<file path="src/rtl/alu_operand_shifter.sv">
// Serial operand/result buffer between byte-wide bus logic and the bit-serial ALU.
// An operand is shifted out NSHIFT bits per active cycle; ALU output bits are collected into a result word.
module alu_operand_shifter #(
    parameter int REG_BITS = 8,
    parameter int NSHIFT   = 2
) (
    input  logic                  clk,
    input  logic                  reset_n,
    input  logic                  in_valid,
    output logic                  in_ready,
    input  logic [2*REG_BITS-1:0] in_data,
    input  logic                  in_pair,
    input  logic                  shift_en,
    input  logic                  alu_op_done,
    output logic [NSHIFT-1:0]     shift_out,
    input  logic [NSHIFT-1:0]     alu_result,
    output logic                  out_valid,
    input  logic                  out_ready,
    output logic [2*REG_BITS-1:0] out_data,
    output logic                  busy
);
    localparam int W     = 2 * REG_BITS;
    localparam int NSLOT = W / NSHIFT;
    localparam int CW    = (NSLOT > 1) ? $clog2(NSLOT) : 1;
    localparam logic [CW-1:0] LAST_PAIR   = CW'(NSLOT - 1);
    localparam logic [CW-1:0] LAST_SINGLE = CW'(REG_BITS / NSHIFT - 1);

    typedef enum logic [1:0] {IDLE, LOADED, SHIFTING, RESULT} state_t;

    state_t          state, state_nx;
    logic [CW-1:0]   cnt, cnt_nx;
    logic [W-1:0]    opnd, opnd_nx;
    logic [W-1:0]    res, res_nx;
    logic            pair, pair_nx;
    logic [CW-1:0]   last;

    assign last = pair ? LAST_PAIR : LAST_SINGLE;

    always_ff @(posedge clk) begin
        if (!reset_n) begin
            state <= IDLE;
            cnt   <= '0;
            opnd  <= '0;
            res   <= '0;
            pair  <= 1'b0;
        end else begin
            state <= state_nx;
            cnt   <= cnt_nx;
            opnd  <= opnd_nx;
            res   <= res_nx;
            pair  <= pair_nx;
        end
    end

    always_comb begin
        state_nx  = state;
        cnt_nx    = cnt;
        opnd_nx   = opnd;
        res_nx    = res;
        pair_nx   = pair;
        in_ready  = 1'b0;
        out_valid = 1'b0;
        out_data  = '0;
        shift_out = '0;
        busy      = (state != IDLE);
        case (state)
            IDLE: begin
                in_ready = 1'b1;
                if (in_valid) begin
                    opnd_nx  = in_pair ? in_data : {{REG_BITS{1'b0}}, in_data[REG_BITS-1:0]};
                    pair_nx  = in_pair;
                    res_nx   = '0;
                    cnt_nx   = '0;
                    state_nx = LOADED;
                end
            end
            LOADED, SHIFTING: begin
                shift_out = opnd[cnt*NSHIFT +: NSHIFT];
                // shift_en low is a stall: nothing consumed, nothing captured
                if (shift_en) begin
                    res_nx[cnt*NSHIFT +: NSHIFT] = alu_result;
                    if (alu_op_done || cnt == last) begin
                        cnt_nx   = '0;
                        state_nx = RESULT;
                    end else begin
                        cnt_nx   = cnt + 1'b1;
                        state_nx = SHIFTING;
                    end
                end
            end
            RESULT: begin
                out_valid = 1'b1;
                out_data  = res;
                if (out_ready) state_nx = IDLE;
            end
            default: state_nx = IDLE;
        endcase
    end
endmodule

</file>
<file path="config.mk">
export PLATFORM = ihp-sg13g2
export DESIGN_NAME = alu_operand_shifter
export DESIGN_NICKNAME = d
export VERILOG_FILES = /design/src/rtl/alu_operand_shifter.sv
export SDC_FILE = /design/constraint.sdc
export NUM_CORES = 1
export LEC_CHECK = 0
export BUFFER_PORTS_ARGS = -buffer_cell sg13g2_buf_2
export CAP_MARGIN = 15
export CORE_MARGIN = 20
export CORE_UTILIZATION = 40
export CTS_CLUSTER_SIZE = 7
export DETAILED_ROUTE_END_ITERATION = 8
export GPL_TIMING_DRIVEN = 0
export SLEW_MARGIN = 20
export SYNTH_ARGS = -nofsm -noshare
export SYNTH_HDL_FRONTEND = slang
export SYNTH_SLANG_ARGS = --single-unit
</file>
<file path="constraint.sdc">
create_clock -name clk -period 1.4 [get_ports clk]
set_clock_uncertainty 0.1 [all_clocks]
set_input_delay 0.21 -clock clk [delete_from_list [all_inputs] [get_ports clk]]
set_output_delay 0.21 -clock clk [all_outputs]
set_load 0.01 [all_outputs]
</file>
# Word-level counts from Yosys, hierarchy flattened
# Cells that the tools add are included.
[word_totals]
wordCells = 44
in_bits = 25
reg_bits = 38
out_inout_bits = 21
[classes]
muxes = 19
reduce_logical = 8
n_eq_ne = 7
n_shift = 3
add_sub_neg = 2
[op_table]
columns = ["cell", "count"]
rows = [
  ["$mux W16", 4],
  ["$neg A4 Y34", 1],
  ["$shift A2 B34 Y16 const A", 1],
  ["$shiftx A2 B34 Y16", 1],
  ["$pmux W16 S2", 1],
  ["$bwmux W16", 1],
  ["$shiftx A16 B5 Y2", 1],
  ["$mux W3", 4],
  ["$mux W2", 4],
  ["$ne A2 B2 Y1 const B", 3],
  ["$pmux W2 S3", 1],
  ["$pmux W3 S2", 1],
  ["$reduce_and A3 Y1", 2],
  ["$eq A2 B2 Y1 const B", 2],
  ["$reduce_bool A2 Y1", 2],
  ["$add A3 B1 Y3 const B", 1],
  ["$eq A3 B3 Y1", 1],
  ["$mux W1", 3],
  ["$eq A2 B1 Y1 const B", 1],
  ["$logic_not A2 Y1", 1],
  ["$reduce_and A2 Y1", 1],
  ["$reduce_or A2 Y1", 1],
  ["$logic_or A1 B1 Y1", 1],
]

# Logic depth before layout (Yosys ltp)
# Gate-level depths: netlist of the first run.
[logic_depth]
ltp_word = 6
ltp_mapped = 8
depth_no_buf = 5

# Least setup slack after synthesis of the first run
# Ideal clock, no wire load.
[synth_path]
path_kind = "register -> register"
from = "reg state[0]"
to = "reg opnd[15]"
synth_period_minus_slack_ns = 1.080
path_buffers = 3
setup_slack_ns = 0.320
arrival_ns = 0.853
setup_time_ns = 0.126
required_ns = 1.174
path_stages_with_launch = 9
path_cell_list = "dfrbpq_1 or2_1 buf_4 inv_8 and2_2 buf_8 buf_16 nand3_1 a21oi_1"
[synth_via]
elab_chain_len = 2
[synth_lines]
columns = ["element", "line_no", "text"]
rows = [
  ["start: declaration", "30", "state_t state, state_nx;"],
  ["start signal: assignment", "47", "state <= state_nx;"],
  ["$logic_not A2 Y1", "66", "case (state)"],
  ["$reduce_and A2 Y1 (no source line)", "-", ""],
  ["end signal: assignment", "49", "opnd <= opnd_nx;"],
  ["end: declaration", "32", "logic [W-1:0] opnd, opnd_nx;"],
]
# Every way passes these cells.
# A chain may end at the register's enable or synchronous reset.

# Worst setup path after layout of the first run
# Ends and elaborated chain as after synthesis.

==> results of run 1 <==
worst min-delay path, cell delays in order:
cell	delay, ns
buf_2	0.06
nand2_1	0.03
a21oi_1	0.05
state kept, by name, indices dropped and copies added (netlist names):
| register | cells |
|---|---|
| pair | 1 |
| opnd | 16 |
| cnt | 3 |
| state | 2 |
| res | 16 |
kinds of logic after synthesis:
logic type	share of synthesized area
flip-flops	0.4792
XOR/XNOR	0.007473
AO/OA/AOI/OAI	0.1228
other	0.001868
multiplexers	0.05325
buffers and inverters	0.06072
AND/OR/NAND/NOR	0.2746
power by group through the flow:
| stage | sequential (mW) | combinational (mW) | clock (mW) |
|---|---|---|---|
| floorplan | 1.55 | 0.219 | 0 |
| global placement | 1.56 | 0.295 | 0 |
| detailed placement | 1.56 | 0.310 | 0 |
| CTS | 1.54 | 0.322 | 0.508 |
| global route | 1.54 | 0.362 | 0.542 |
| finish | 1.54 | 0.331 | 0.490 |
worst min-delay path by stage:
stage	start	cells past startpoint	endpoint
6_report	in_data[3]	3	opnd[3]$_SDFFE_PN0P_
5_1_grt	in_data[3]	3	opnd[3]$_SDFFE_PN0P_
4_1_cts	in_data[3]	3	opnd[3]$_SDFFE_PN0P_
3_5_place_dp	res[3]$_SDFFE_PN0P_	2	res[3]$_SDFFE_PN0P_
3_3_place_gp	opnd[14]$_SDFFE_PN0P_	2	opnd[14]$_SDFFE_PN0P_
2_1_floorplan	res[0]$_SDFFE_PN0P_	2	res[0]$_SDFFE_PN0P_
routing by layer:
layer / part of all wire / wire, um
Metal3: 0.44 / 3378
Metal4: 0.012 / 92
Metal2: 0.55 / 4258
Metal5: 0 / 0
cell usage in the layout (no fill, tap or decap), types with 4 or more instances in the layout:
master / count
nand2b_1: 5
buf_2: 49
and2_1: 28
tiehi: 38
buf_4: 14
mux4_1: 4
buf_8: 6
a21oi_1: 19
nand2_1: 58
nand3_1: 17
nor2_1: 4
a21o_1: 6
buf_1: 18
nor3_1: 4
o21ai_1: 22
dfrbpq_1: 35
cell type report:
| type | count | area (um2) |
|---|---|---|
| Fill cell | 533 | 4318 |
| Clock inverter | 2 | 10.89 |
| Buffer | 15 | 212.3 |
| Inverter | 2 | 23.59 |
| Sequential cell | 38 | 1867 |
| Tie cell | 38 | 275.8 |
| Timing Repair Buffer | 64 | 622.3 |
| Multi-Input combinational cell | 187 | 1793 |
| Clock buffer | 9 | 130.6 |
through the flow:
step / power [mW] / hold WS [ns]
after floorplan: 1.769 / 0.1712
after global routing: 2.446 / 0.03597
final: 2.360 / 0.04961
after CTS: 2.369 / 0.04299
after global placement: 1.850 / 0.1846
after detailed placement: 1.867 / 0.1880
cells in the mapped netlist:
library cell / instances
buf_2: 6
inv_8: 1
a21o_1: 6
xnor2_1: 1
nand2_1: 58
nor2_1: 4
nand2b_1: 5
a21oi_1: 21
nand2_2: 1
xor2_1: 1
nand3_1: 17
and4_1: 1
nor4_1: 1
nor2b_1: 3
buf_16: 1
and2_2: 1
or2_1: 3
nor3_2: 1
mux2_1: 3
mux4_1: 4
nor3_1: 4
a22oi_1: 1
dfrbpq_1: 38
buf_1: 7
tiehi: 1
buf_8: 2
inv_1: 1
buf_4: 1
and2_1: 29
o21ai_1: 22
timing repair:
action                     4_1_cts  5_1_grt
cloned                           0        0
hold endpoints to repair         0        0
pin swaps                        0        4
setup buffers                    1        6
setup endpoints to repair       26       14
gates resized for setup         17        9
==> reports/metrics.cfg, run 1 <==
[worst_setup_path]
timing.rr.start = state[0]$_SDFFE_PN0P_
reg2reg_depth = 10
regToRegSetupSlack_ns = 0.05
cp_top_family = buffers and inverters
crit_start = state[0]$_SDFFE_PN0P_
r2r-end = opnd[15]$_SDFFE_PN0P_
crit_path_end_kind = flop
crit_path_max_fanout = 8
worst-path-buf-inv = 6
critPathKind = flop to flop
cp_slowest_cell = dfrbpq_2
critPathMostFrequentCell = buf_4
critical_path_arrival_ns = 1.35
required_ns = 1.40
path_depth = 10
path_cells = or2_1 -> buf_4 -> inv_8 -> buf_4 -> and2_2 -> buf_8 -> buf_16 -> buf_4 -> nand3_1 -> a21oi_1
startpoint_type = flop
timing.critical_path.to = opnd[15]$_SDFFE_PN0P_
cpPeakStageDelay_ns = 0.22

[global_routing]
grt_use_metal4 = 0
grt_antenna_before_repair = 0
grt_pass1_wl_um = 11950
grt_pass1_vias = 1938
grt_max_degree = 9
use_metal2 = 0.1408
overflow = 0
grtUsageTotal = 0.05546
metal3_usage = 0.08753
busiest_layer = Metal2

[placement]
dp_hpwl_um = 6034
post-place-cells = 339
routabilityCongestion = 0.4941
placed_area_mm2 = 0.004645
place_ws_ns = -0.1957
port_buffers = 43

[job]
maxCapViolCount = 0

[final_layout]
design_area_mm2 = 0.004935
syn2layout_area_growth_pct = 27.04
nNetsFinal = 380
drive_gt1_frac = 0.2254
antennaDiodeCount = 0
fin_util = 0.5333
layout.cells.non_filler = 355

[floorplanning]
dieWidth_um = 138.5
tapcell.inserted = 0
start_util = 0.4198
fp-row-count = 25
die-area_mm2 = 0.01919
io_pins = 46
fp.dieH_um = 138.5
core_region_area_mm2 = 0.009253

[timing]
worst_pin_slew_ns = 0.3504
setup_viol = 0
fin_crit_sh = 0.9667
fmax_ghz = 0.7389
slew_headroom = 0.8602
fanout_violations = 0
period_needed_ns = 1.353
drv_slew = 0
tns_ns = 0
hold_viol_final = 0
worst_slack_ns = 0.04669

[power]
comb_power_share = 0.140
power_frac_seq = 0.652
swShare = 0.1871
p_int_mw = 1.918
power_frac_clock = 0.207
p_per_area_mw_per_mm2 = 478.2
leakage_nw = 295.9
p_sw_mw = 0.4415
peakVddDrop_uv = 12430

[min_path]
hold_class = primary input to flop

[clock_network]
clockBufferDepth = 2
cts_made_buffers = 9
path_clk_slew_ns = 0.04
cts-hold-fix-buffers = 0
cts_sinks = 38
ctsHtreeMaxLevel = 3
worstSkewPairLatency_ns = 0.23
root_buffer = buf_4
cts_tree = built

[logic_synthesis]
ys_ff_latch = 38
yosys_warnings = 1
ys_seq_area_frac = 0.4792
synthTopCellsByArea = dfrbpq_1 (48%), nand2_1 (11%), and2_1 (6.8%)
synth.avg_cell_area_um2 = 15.86
netlist.area_leader.share = 0.4792
synth_cells = 245
netlist_area_mm2 = 0.003885
ys_types = 30
synth_top_area_cell = dfrbpq_1

[route]
vias = 1869
dr.pass1.iters = 4
antenna_left = 0
drtIter0Drc = 75
routed_wl_um = 7729
drc = 0
wl_per_cell_um = 21.77
vias_per_cell = 5.265

[status]
status = complete, no violations

Power figures use the tool's default switching activity.
==> run 2: changes to the inputs <==
Clock period 1.4 ns to 1.2 ns, I/O delays scaled along.
==> run 2 against run 1 <==
Against the previous run: the run now ends with setup timing unresolved; setup slack got worse by 0.084 ns; first-iteration DRC count rose by 6.7%; sequential power rose by 16%; critical endpoint is now shift_out[0]; largest cell class unchanged.
==> reports/metrics.cfg, run 2 (synthesis results as in run 1) <==
[floorplanning]
fp.dieH_um = 138.5
start_util = 0.4198
io_pins = 46
dieWidth_um = 138.5
tapcell.inserted = 0
die-area_mm2 = 0.01919
fp-row-count = 25
core_region_area_mm2 = 0.009253

[clock_network]
cts_tree = built
cts_sinks = 38
worstSkewPairLatency_ns = 0.23
cts_made_buffers = 9
path_clk_slew_ns = 0.04
ctsHtreeMaxLevel = 3
root_buffer = buf_4
clockBufferDepth = 2
cts-hold-fix-buffers = 0

[timing]
grt_setup_unrepaired = yes
worst_slack_ns = -0.03719
holdWs_ns = 0.02016
hold_viol_final = 0
fin_crit_sh = 1.031
period_needed_ns = 1.237
setup_viol = 4
worst_pin_slew_ns = 0.2517
fanout_violations = 0
slew_headroom = 0.8996
fmax_ghz = 0.8083
drv_slew = 0
tns_ns = -0.1096

[worst_setup_path]
cp_slowest_cell = dfrbpq_2
cpPeakStageDelay_ns = 0.20
required_ns = 0.92
regToRegSetupSlack_ns = -0.03
crit_start = cnt[0]$_SDFFE_PN0P_
crit_path_end_kind = output pin
timing.rr.start = cnt[0]$_SDFFE_PN0P_
critical_path_arrival_ns = 0.96
path_cells = buf_8 -> mux4_1 -> nand2b_1 -> a21oi_2 -> buf_2
crit_path_max_fanout = 5
critPathKind = flop to output pin
startpoint_type = flop

[power]
comb_power_share = 0.169
p_int_mw = 2.311
power_frac_clock = 0.201
p_sw_mw = 0.5364
swShare = 0.1884
peakVddDrop_uv = 15500
total_power_mw = 2.847
p_per_area_mw_per_mm2 = 541.1
power_frac_seq = 0.630
leakage_nw = 283.6

[global_routing]
grt_pass1_wl_um = 12460
grtUsageTotal = 0.05843
overflow = 0
grt_max_degree = 9
grt_pass1_vias = 1980
grt_antenna_before_repair = 0

[final_layout]
syn2layout_area_growth_pct = 35.45
largestRegisters = opnd: 16 flops, res: 16 flops, cnt: 3 flops
layout_common_cells = nand2_1 (57), buf_2 (46), tiehi (38)
antennaDiodeCount = 0
design_area_mm2 = 0.005262
drive_gt1_frac = 0.2521
nNetsFinal = 390
layout.cells.non_filler = 365
fill_cells = 517
final_common_cell = nand2_1
fin_util = 0.5686

[route]
drtIter0Drc = 80
drc = 0
vias_per_cell = 5.274
routed_wl_um = 7987
wl_per_cell_um = 21.88
antenna_left = 0
vias = 1925
dr.pass1.iters = 4

[placement]
placed_area_mm2 = 0.004645
post-place-cells = 339
dp_hpwl_um = 6034
routabilityCongestion = 0.4941
place_ws_ns = -0.3957
port_buffers = 43

[min_path]
hold_class = primary input to flop
worstHoldStart = in_data[3]

[status]
violations = setup timing
status = finished, violations left

[job]
maxCapViolCount = 0

[run 2: changes by cell type in the layout (fill, tap and decap cells not counted), sizes merged]
cell / previous run / this run
buf: 88 / 98
[run 2: area by class of cell]
class | instances | area, um2 | area share
flip-flops and latches | 38 | 1869 | 0.3552
multi-input cells | 187 | 1827 | 0.3472
repair buffers | 78 | 923.5 | 0.1755
tie cells | 38 | 275.8 | 0.05241
plain buffers | 11 | 201.4 | 0.03828
clock buffers | 9 | 130.6 | 0.02483
inverters | 2 | 23.59 | 0.004483
clock inverters | 2 | 10.89 | 0.002069
[run 2: power by group through the flow]
stage | Combinational [mW] | Sequential [mW] | Clock [mW]
floorplan | 0.255 | 1.81 | 0
global placement | 0.344 | 1.81 | 0
detailed placement | 0.362 | 1.82 | 0
CTS | 0.471 | 1.79 | 0.592
global route | 0.525 | 1.80 | 0.631
finish | 0.482 | 1.79 | 0.572
[run 2: critical path: cells and delay by family (launching register included)]
family	cells	cell delay, ns
mux	1	0.20
compound gates	1	0.08
simple gates	1	0.08
flops	1	0.20
buf+inv	2	0.18
[run 2: per-layer routing]
| metal | vias to the layer above | GRT usage | wire, um |
|---|---|---|---|
| Metal5 | - | 0 | 0 |
| Metal2 | 844 | 0.1529 | 4385 |
| Metal4 | 0 | 0 | 130 |
| Metal3 | 23 | 0.08880 | 3471 |
| Metal1 | 1058 | - | - |
[run 2: final timing paths]
path | depth (start not counted) | endpoint
max | 5 | shift_out[0]
min | 3 | opnd[3]$_SDFFE_PN0P_
max reg2reg | 6 | res[11]$_SDFFE_PN0P_
min reg2reg | 2 | res[15]$_SDFFE_PN0P_
[run 2: repair_timing]
item / in CTS / in global routing
pin swaps: 10 / 9
setup buffers: 17 / 6
gates resized for setup: 42 / 14
hold endpoints to repair: 0 / 0
setup endpoints to repair: 54 / 51
==> run 3: changes to the inputs <==
==> constraint.sdc (replaced) <==
create_clock -name clk -period 1.2 [get_ports clk]
set_clock_uncertainty 0.1 [all_clocks]
set_input_delay 0.3 -clock clk [delete_from_list [all_inputs] [get_ports clk]]
set_output_delay 0.3 -clock clk [all_outputs]
set_load 0.01 [all_outputs]
==> run 3 against run 2 <==
Against the previous run: the flow still finishes with violations (setup timing); first-iteration DRC count is 21% lower; hold slack better by 0.12 ns; clock power hardly changed; routed wire length is 4.6% higher; core utilization is 2.6 points higher; global-route usage hardly changed; cell count is 1.4% higher; sequential power hardly changed; critical endpoint unchanged; highest routed layer unchanged.
==> reports/metrics.cfg, run 3 (synthesis results as in run 1) <==
[status]
status = finished, violations left
violations = setup timing

[clock_network]
worstSkewPairLatency_ns = 0.22
path_clk_slew_ns = 0.04
clockBufferDepth = 2
cts_tree = built
root_buffer = buf_4
cts_sinks = 38
cts_made_buffers = 9
ctsHtreeMaxLevel = 3

[worst_setup_path]
cp_slowest_cell = dfrbpq_2
crit_start = cnt[0]$_SDFFE_PN0P_
reg2reg_depth = 10
regToRegSetupSlack_ns = -0.10
timing.rr.start = state[0]$_SDFFE_PN0P_
path_cells = buf_8 -> mux4_1 -> nand2b_1 -> a21oi_2 -> buf_2
cpPeakStageDelay_ns = 0.20
critPathKind = flop to output pin
required_ns = 0.80
startpoint_type = flop
crit_path_max_fanout = 5
worst-path-buf-inv = 2
critical_path_arrival_ns = 0.96
crit_path_end_kind = output pin
cp_top_family = flip-flops
r2r-end = opnd[15]$_SDFFE_PN0P_

[floorplanning]
dieWidth_um = 138.5
core_region_area_mm2 = 0.009253
start_util = 0.4198
fp-row-count = 25
die-area_mm2 = 0.01919
io_pins = 46
fp.dieH_um = 138.5
tapcell.inserted = 0

[route]
wl_per_cell_um = 22.59
drc = 0
dr.pass1.iters = 4
routed_wl_um = 8357
antenna_left = 0
vias_per_cell = 5.268
drtIter0Drc = 63
vias = 1949

[final_layout]
syn2layout_area_growth_pct = 41.76
nNetsFinal = 395
layout.cells.non_filler = 370
drive_gt1_frac = 0.3027
layout_common_cells = nand2_1 (48), buf_2 (44), tiehi (38)
largestRegisters = opnd: 16 flops, res: 16 flops, cnt: 3 flops
design_area_mm2 = 0.005507
antennaDiodeCount = 0
final_common_cell = nand2_1
fill_cells = 495

[global_routing]
grt_max_degree = 9
grt_antenna_before_repair = 0
grt_pass1_wl_um = 12530
overflow = 0
grt_pass1_vias = 1986
grtUsageTotal = 0.05859

[min_path]
hold_end = opnd[3]$_SDFFE_PN0P_
hold_class = primary input to flop
whs_path_depth = 3
worstHoldStart = in_data[3]

[timing]
drv_slew = 0
period_needed_ns = 1.362
fanout_violations = 0
fmax_ghz = 0.7340
hold_viol_final = 0
grt_setup_unrepaired = yes
worst_slack_ns = -0.1623
fin_crit_sh = 1.135
slew_headroom = 0.8967
worst_pin_slew_ns = 0.2591
setup_viol = 37

[placement]
routabilityCongestion = 0.4941
placed_area_mm2 = 0.004645
dp_hpwl_um = 6034
port_buffers = 43
post-place-cells = 339

[job]
maxCapViolCount = 0

[power]
peakVddDrop_uv = 8817
leakage_nw = 274.3
total_power_mw = 2.931
p_per_area_mw_per_mm2 = 532.3

[run 3: cell count changes in the layout (fill, tap and decap cells not counted), sizes merged]
cell,previous run,this run
buf,98,103
[run 3: how the worst max path moves through the flow]
stage	endpoint	cells after the start	slack, ns
2_1_floorplan	out_data[10]	4	0.05
3_3_place_gp	shift_out[1]	5	-0.13
3_5_place_dp	opnd[15]$_SDFFE_PN0P_	10	-0.40
4_1_cts	shift_out[0]	5	-0.18
5_1_grt	shift_out[0]	5	-0.22
6_report	shift_out[0]	5	-0.16
[run 3: where the power goes]
part | internal (mW) | total (mW) | switching, mW
registers | 1.77 | 1.79 | 0.0191
logic | 0.315 | 0.568 | 0.253
clock network | 0.280 | 0.570 | 0.290
total | 2.37 | 2.93 | 0.562
[run 3: final cells by class]
class,instances,area (um2),share of cell area
sequential,38,1869,0.3394
inverter,2,23.59,0.004283
clock inverter,2,10.89,0.001977
timing repair buffer,82,1072,0.1947
tie,38,275.8,0.05008
multi-input combinational,187,1900,0.3450
buffer,12,225.0,0.04086
clock buffer,9,130.6,0.02372
[run 3: timing repair]
action | 4_1_cts | 5_1_grt
resized for setup | 48 | 37
setup endpoints to repair | 56 | 57
pin swaps | 7 | 38
hold buffers | 0 | 0
setup buffers | 16 | 11
[run 3: tightest hold or removal path, stage by stage]
cell and delay (ns):
buf_2 0.06, nand2_2 0.03, a21oi_2 0.04
[run 3: routing by layer]
metal | global-route usage | share of wire | wire length, um
Metal5 | 0 | 0 | 0
Metal4 | 0 | 0.014 | 116
Metal3 | 0.08899 | 0.42 | 3500
Metal2 | 0.1534 | 0.57 | 4741
[run 3: through the flow]
stage          utilization  hold slack, ns  setup TNS (ns)  setup WS (ns)
2_1_floorplan            -          0.1712               0        0.04891
3_3_place_gp        0.4910          0.1846          -2.866        -0.1329
3_5_place_dp        0.5020          0.1880          -11.06        -0.3957
4_1_cts             0.5620          0.1330          -1.736        -0.1808
5_1_grt             0.5951          0.1237          -5.131        -0.2244
6_report            0.5951          0.1426          -1.875        -0.1623
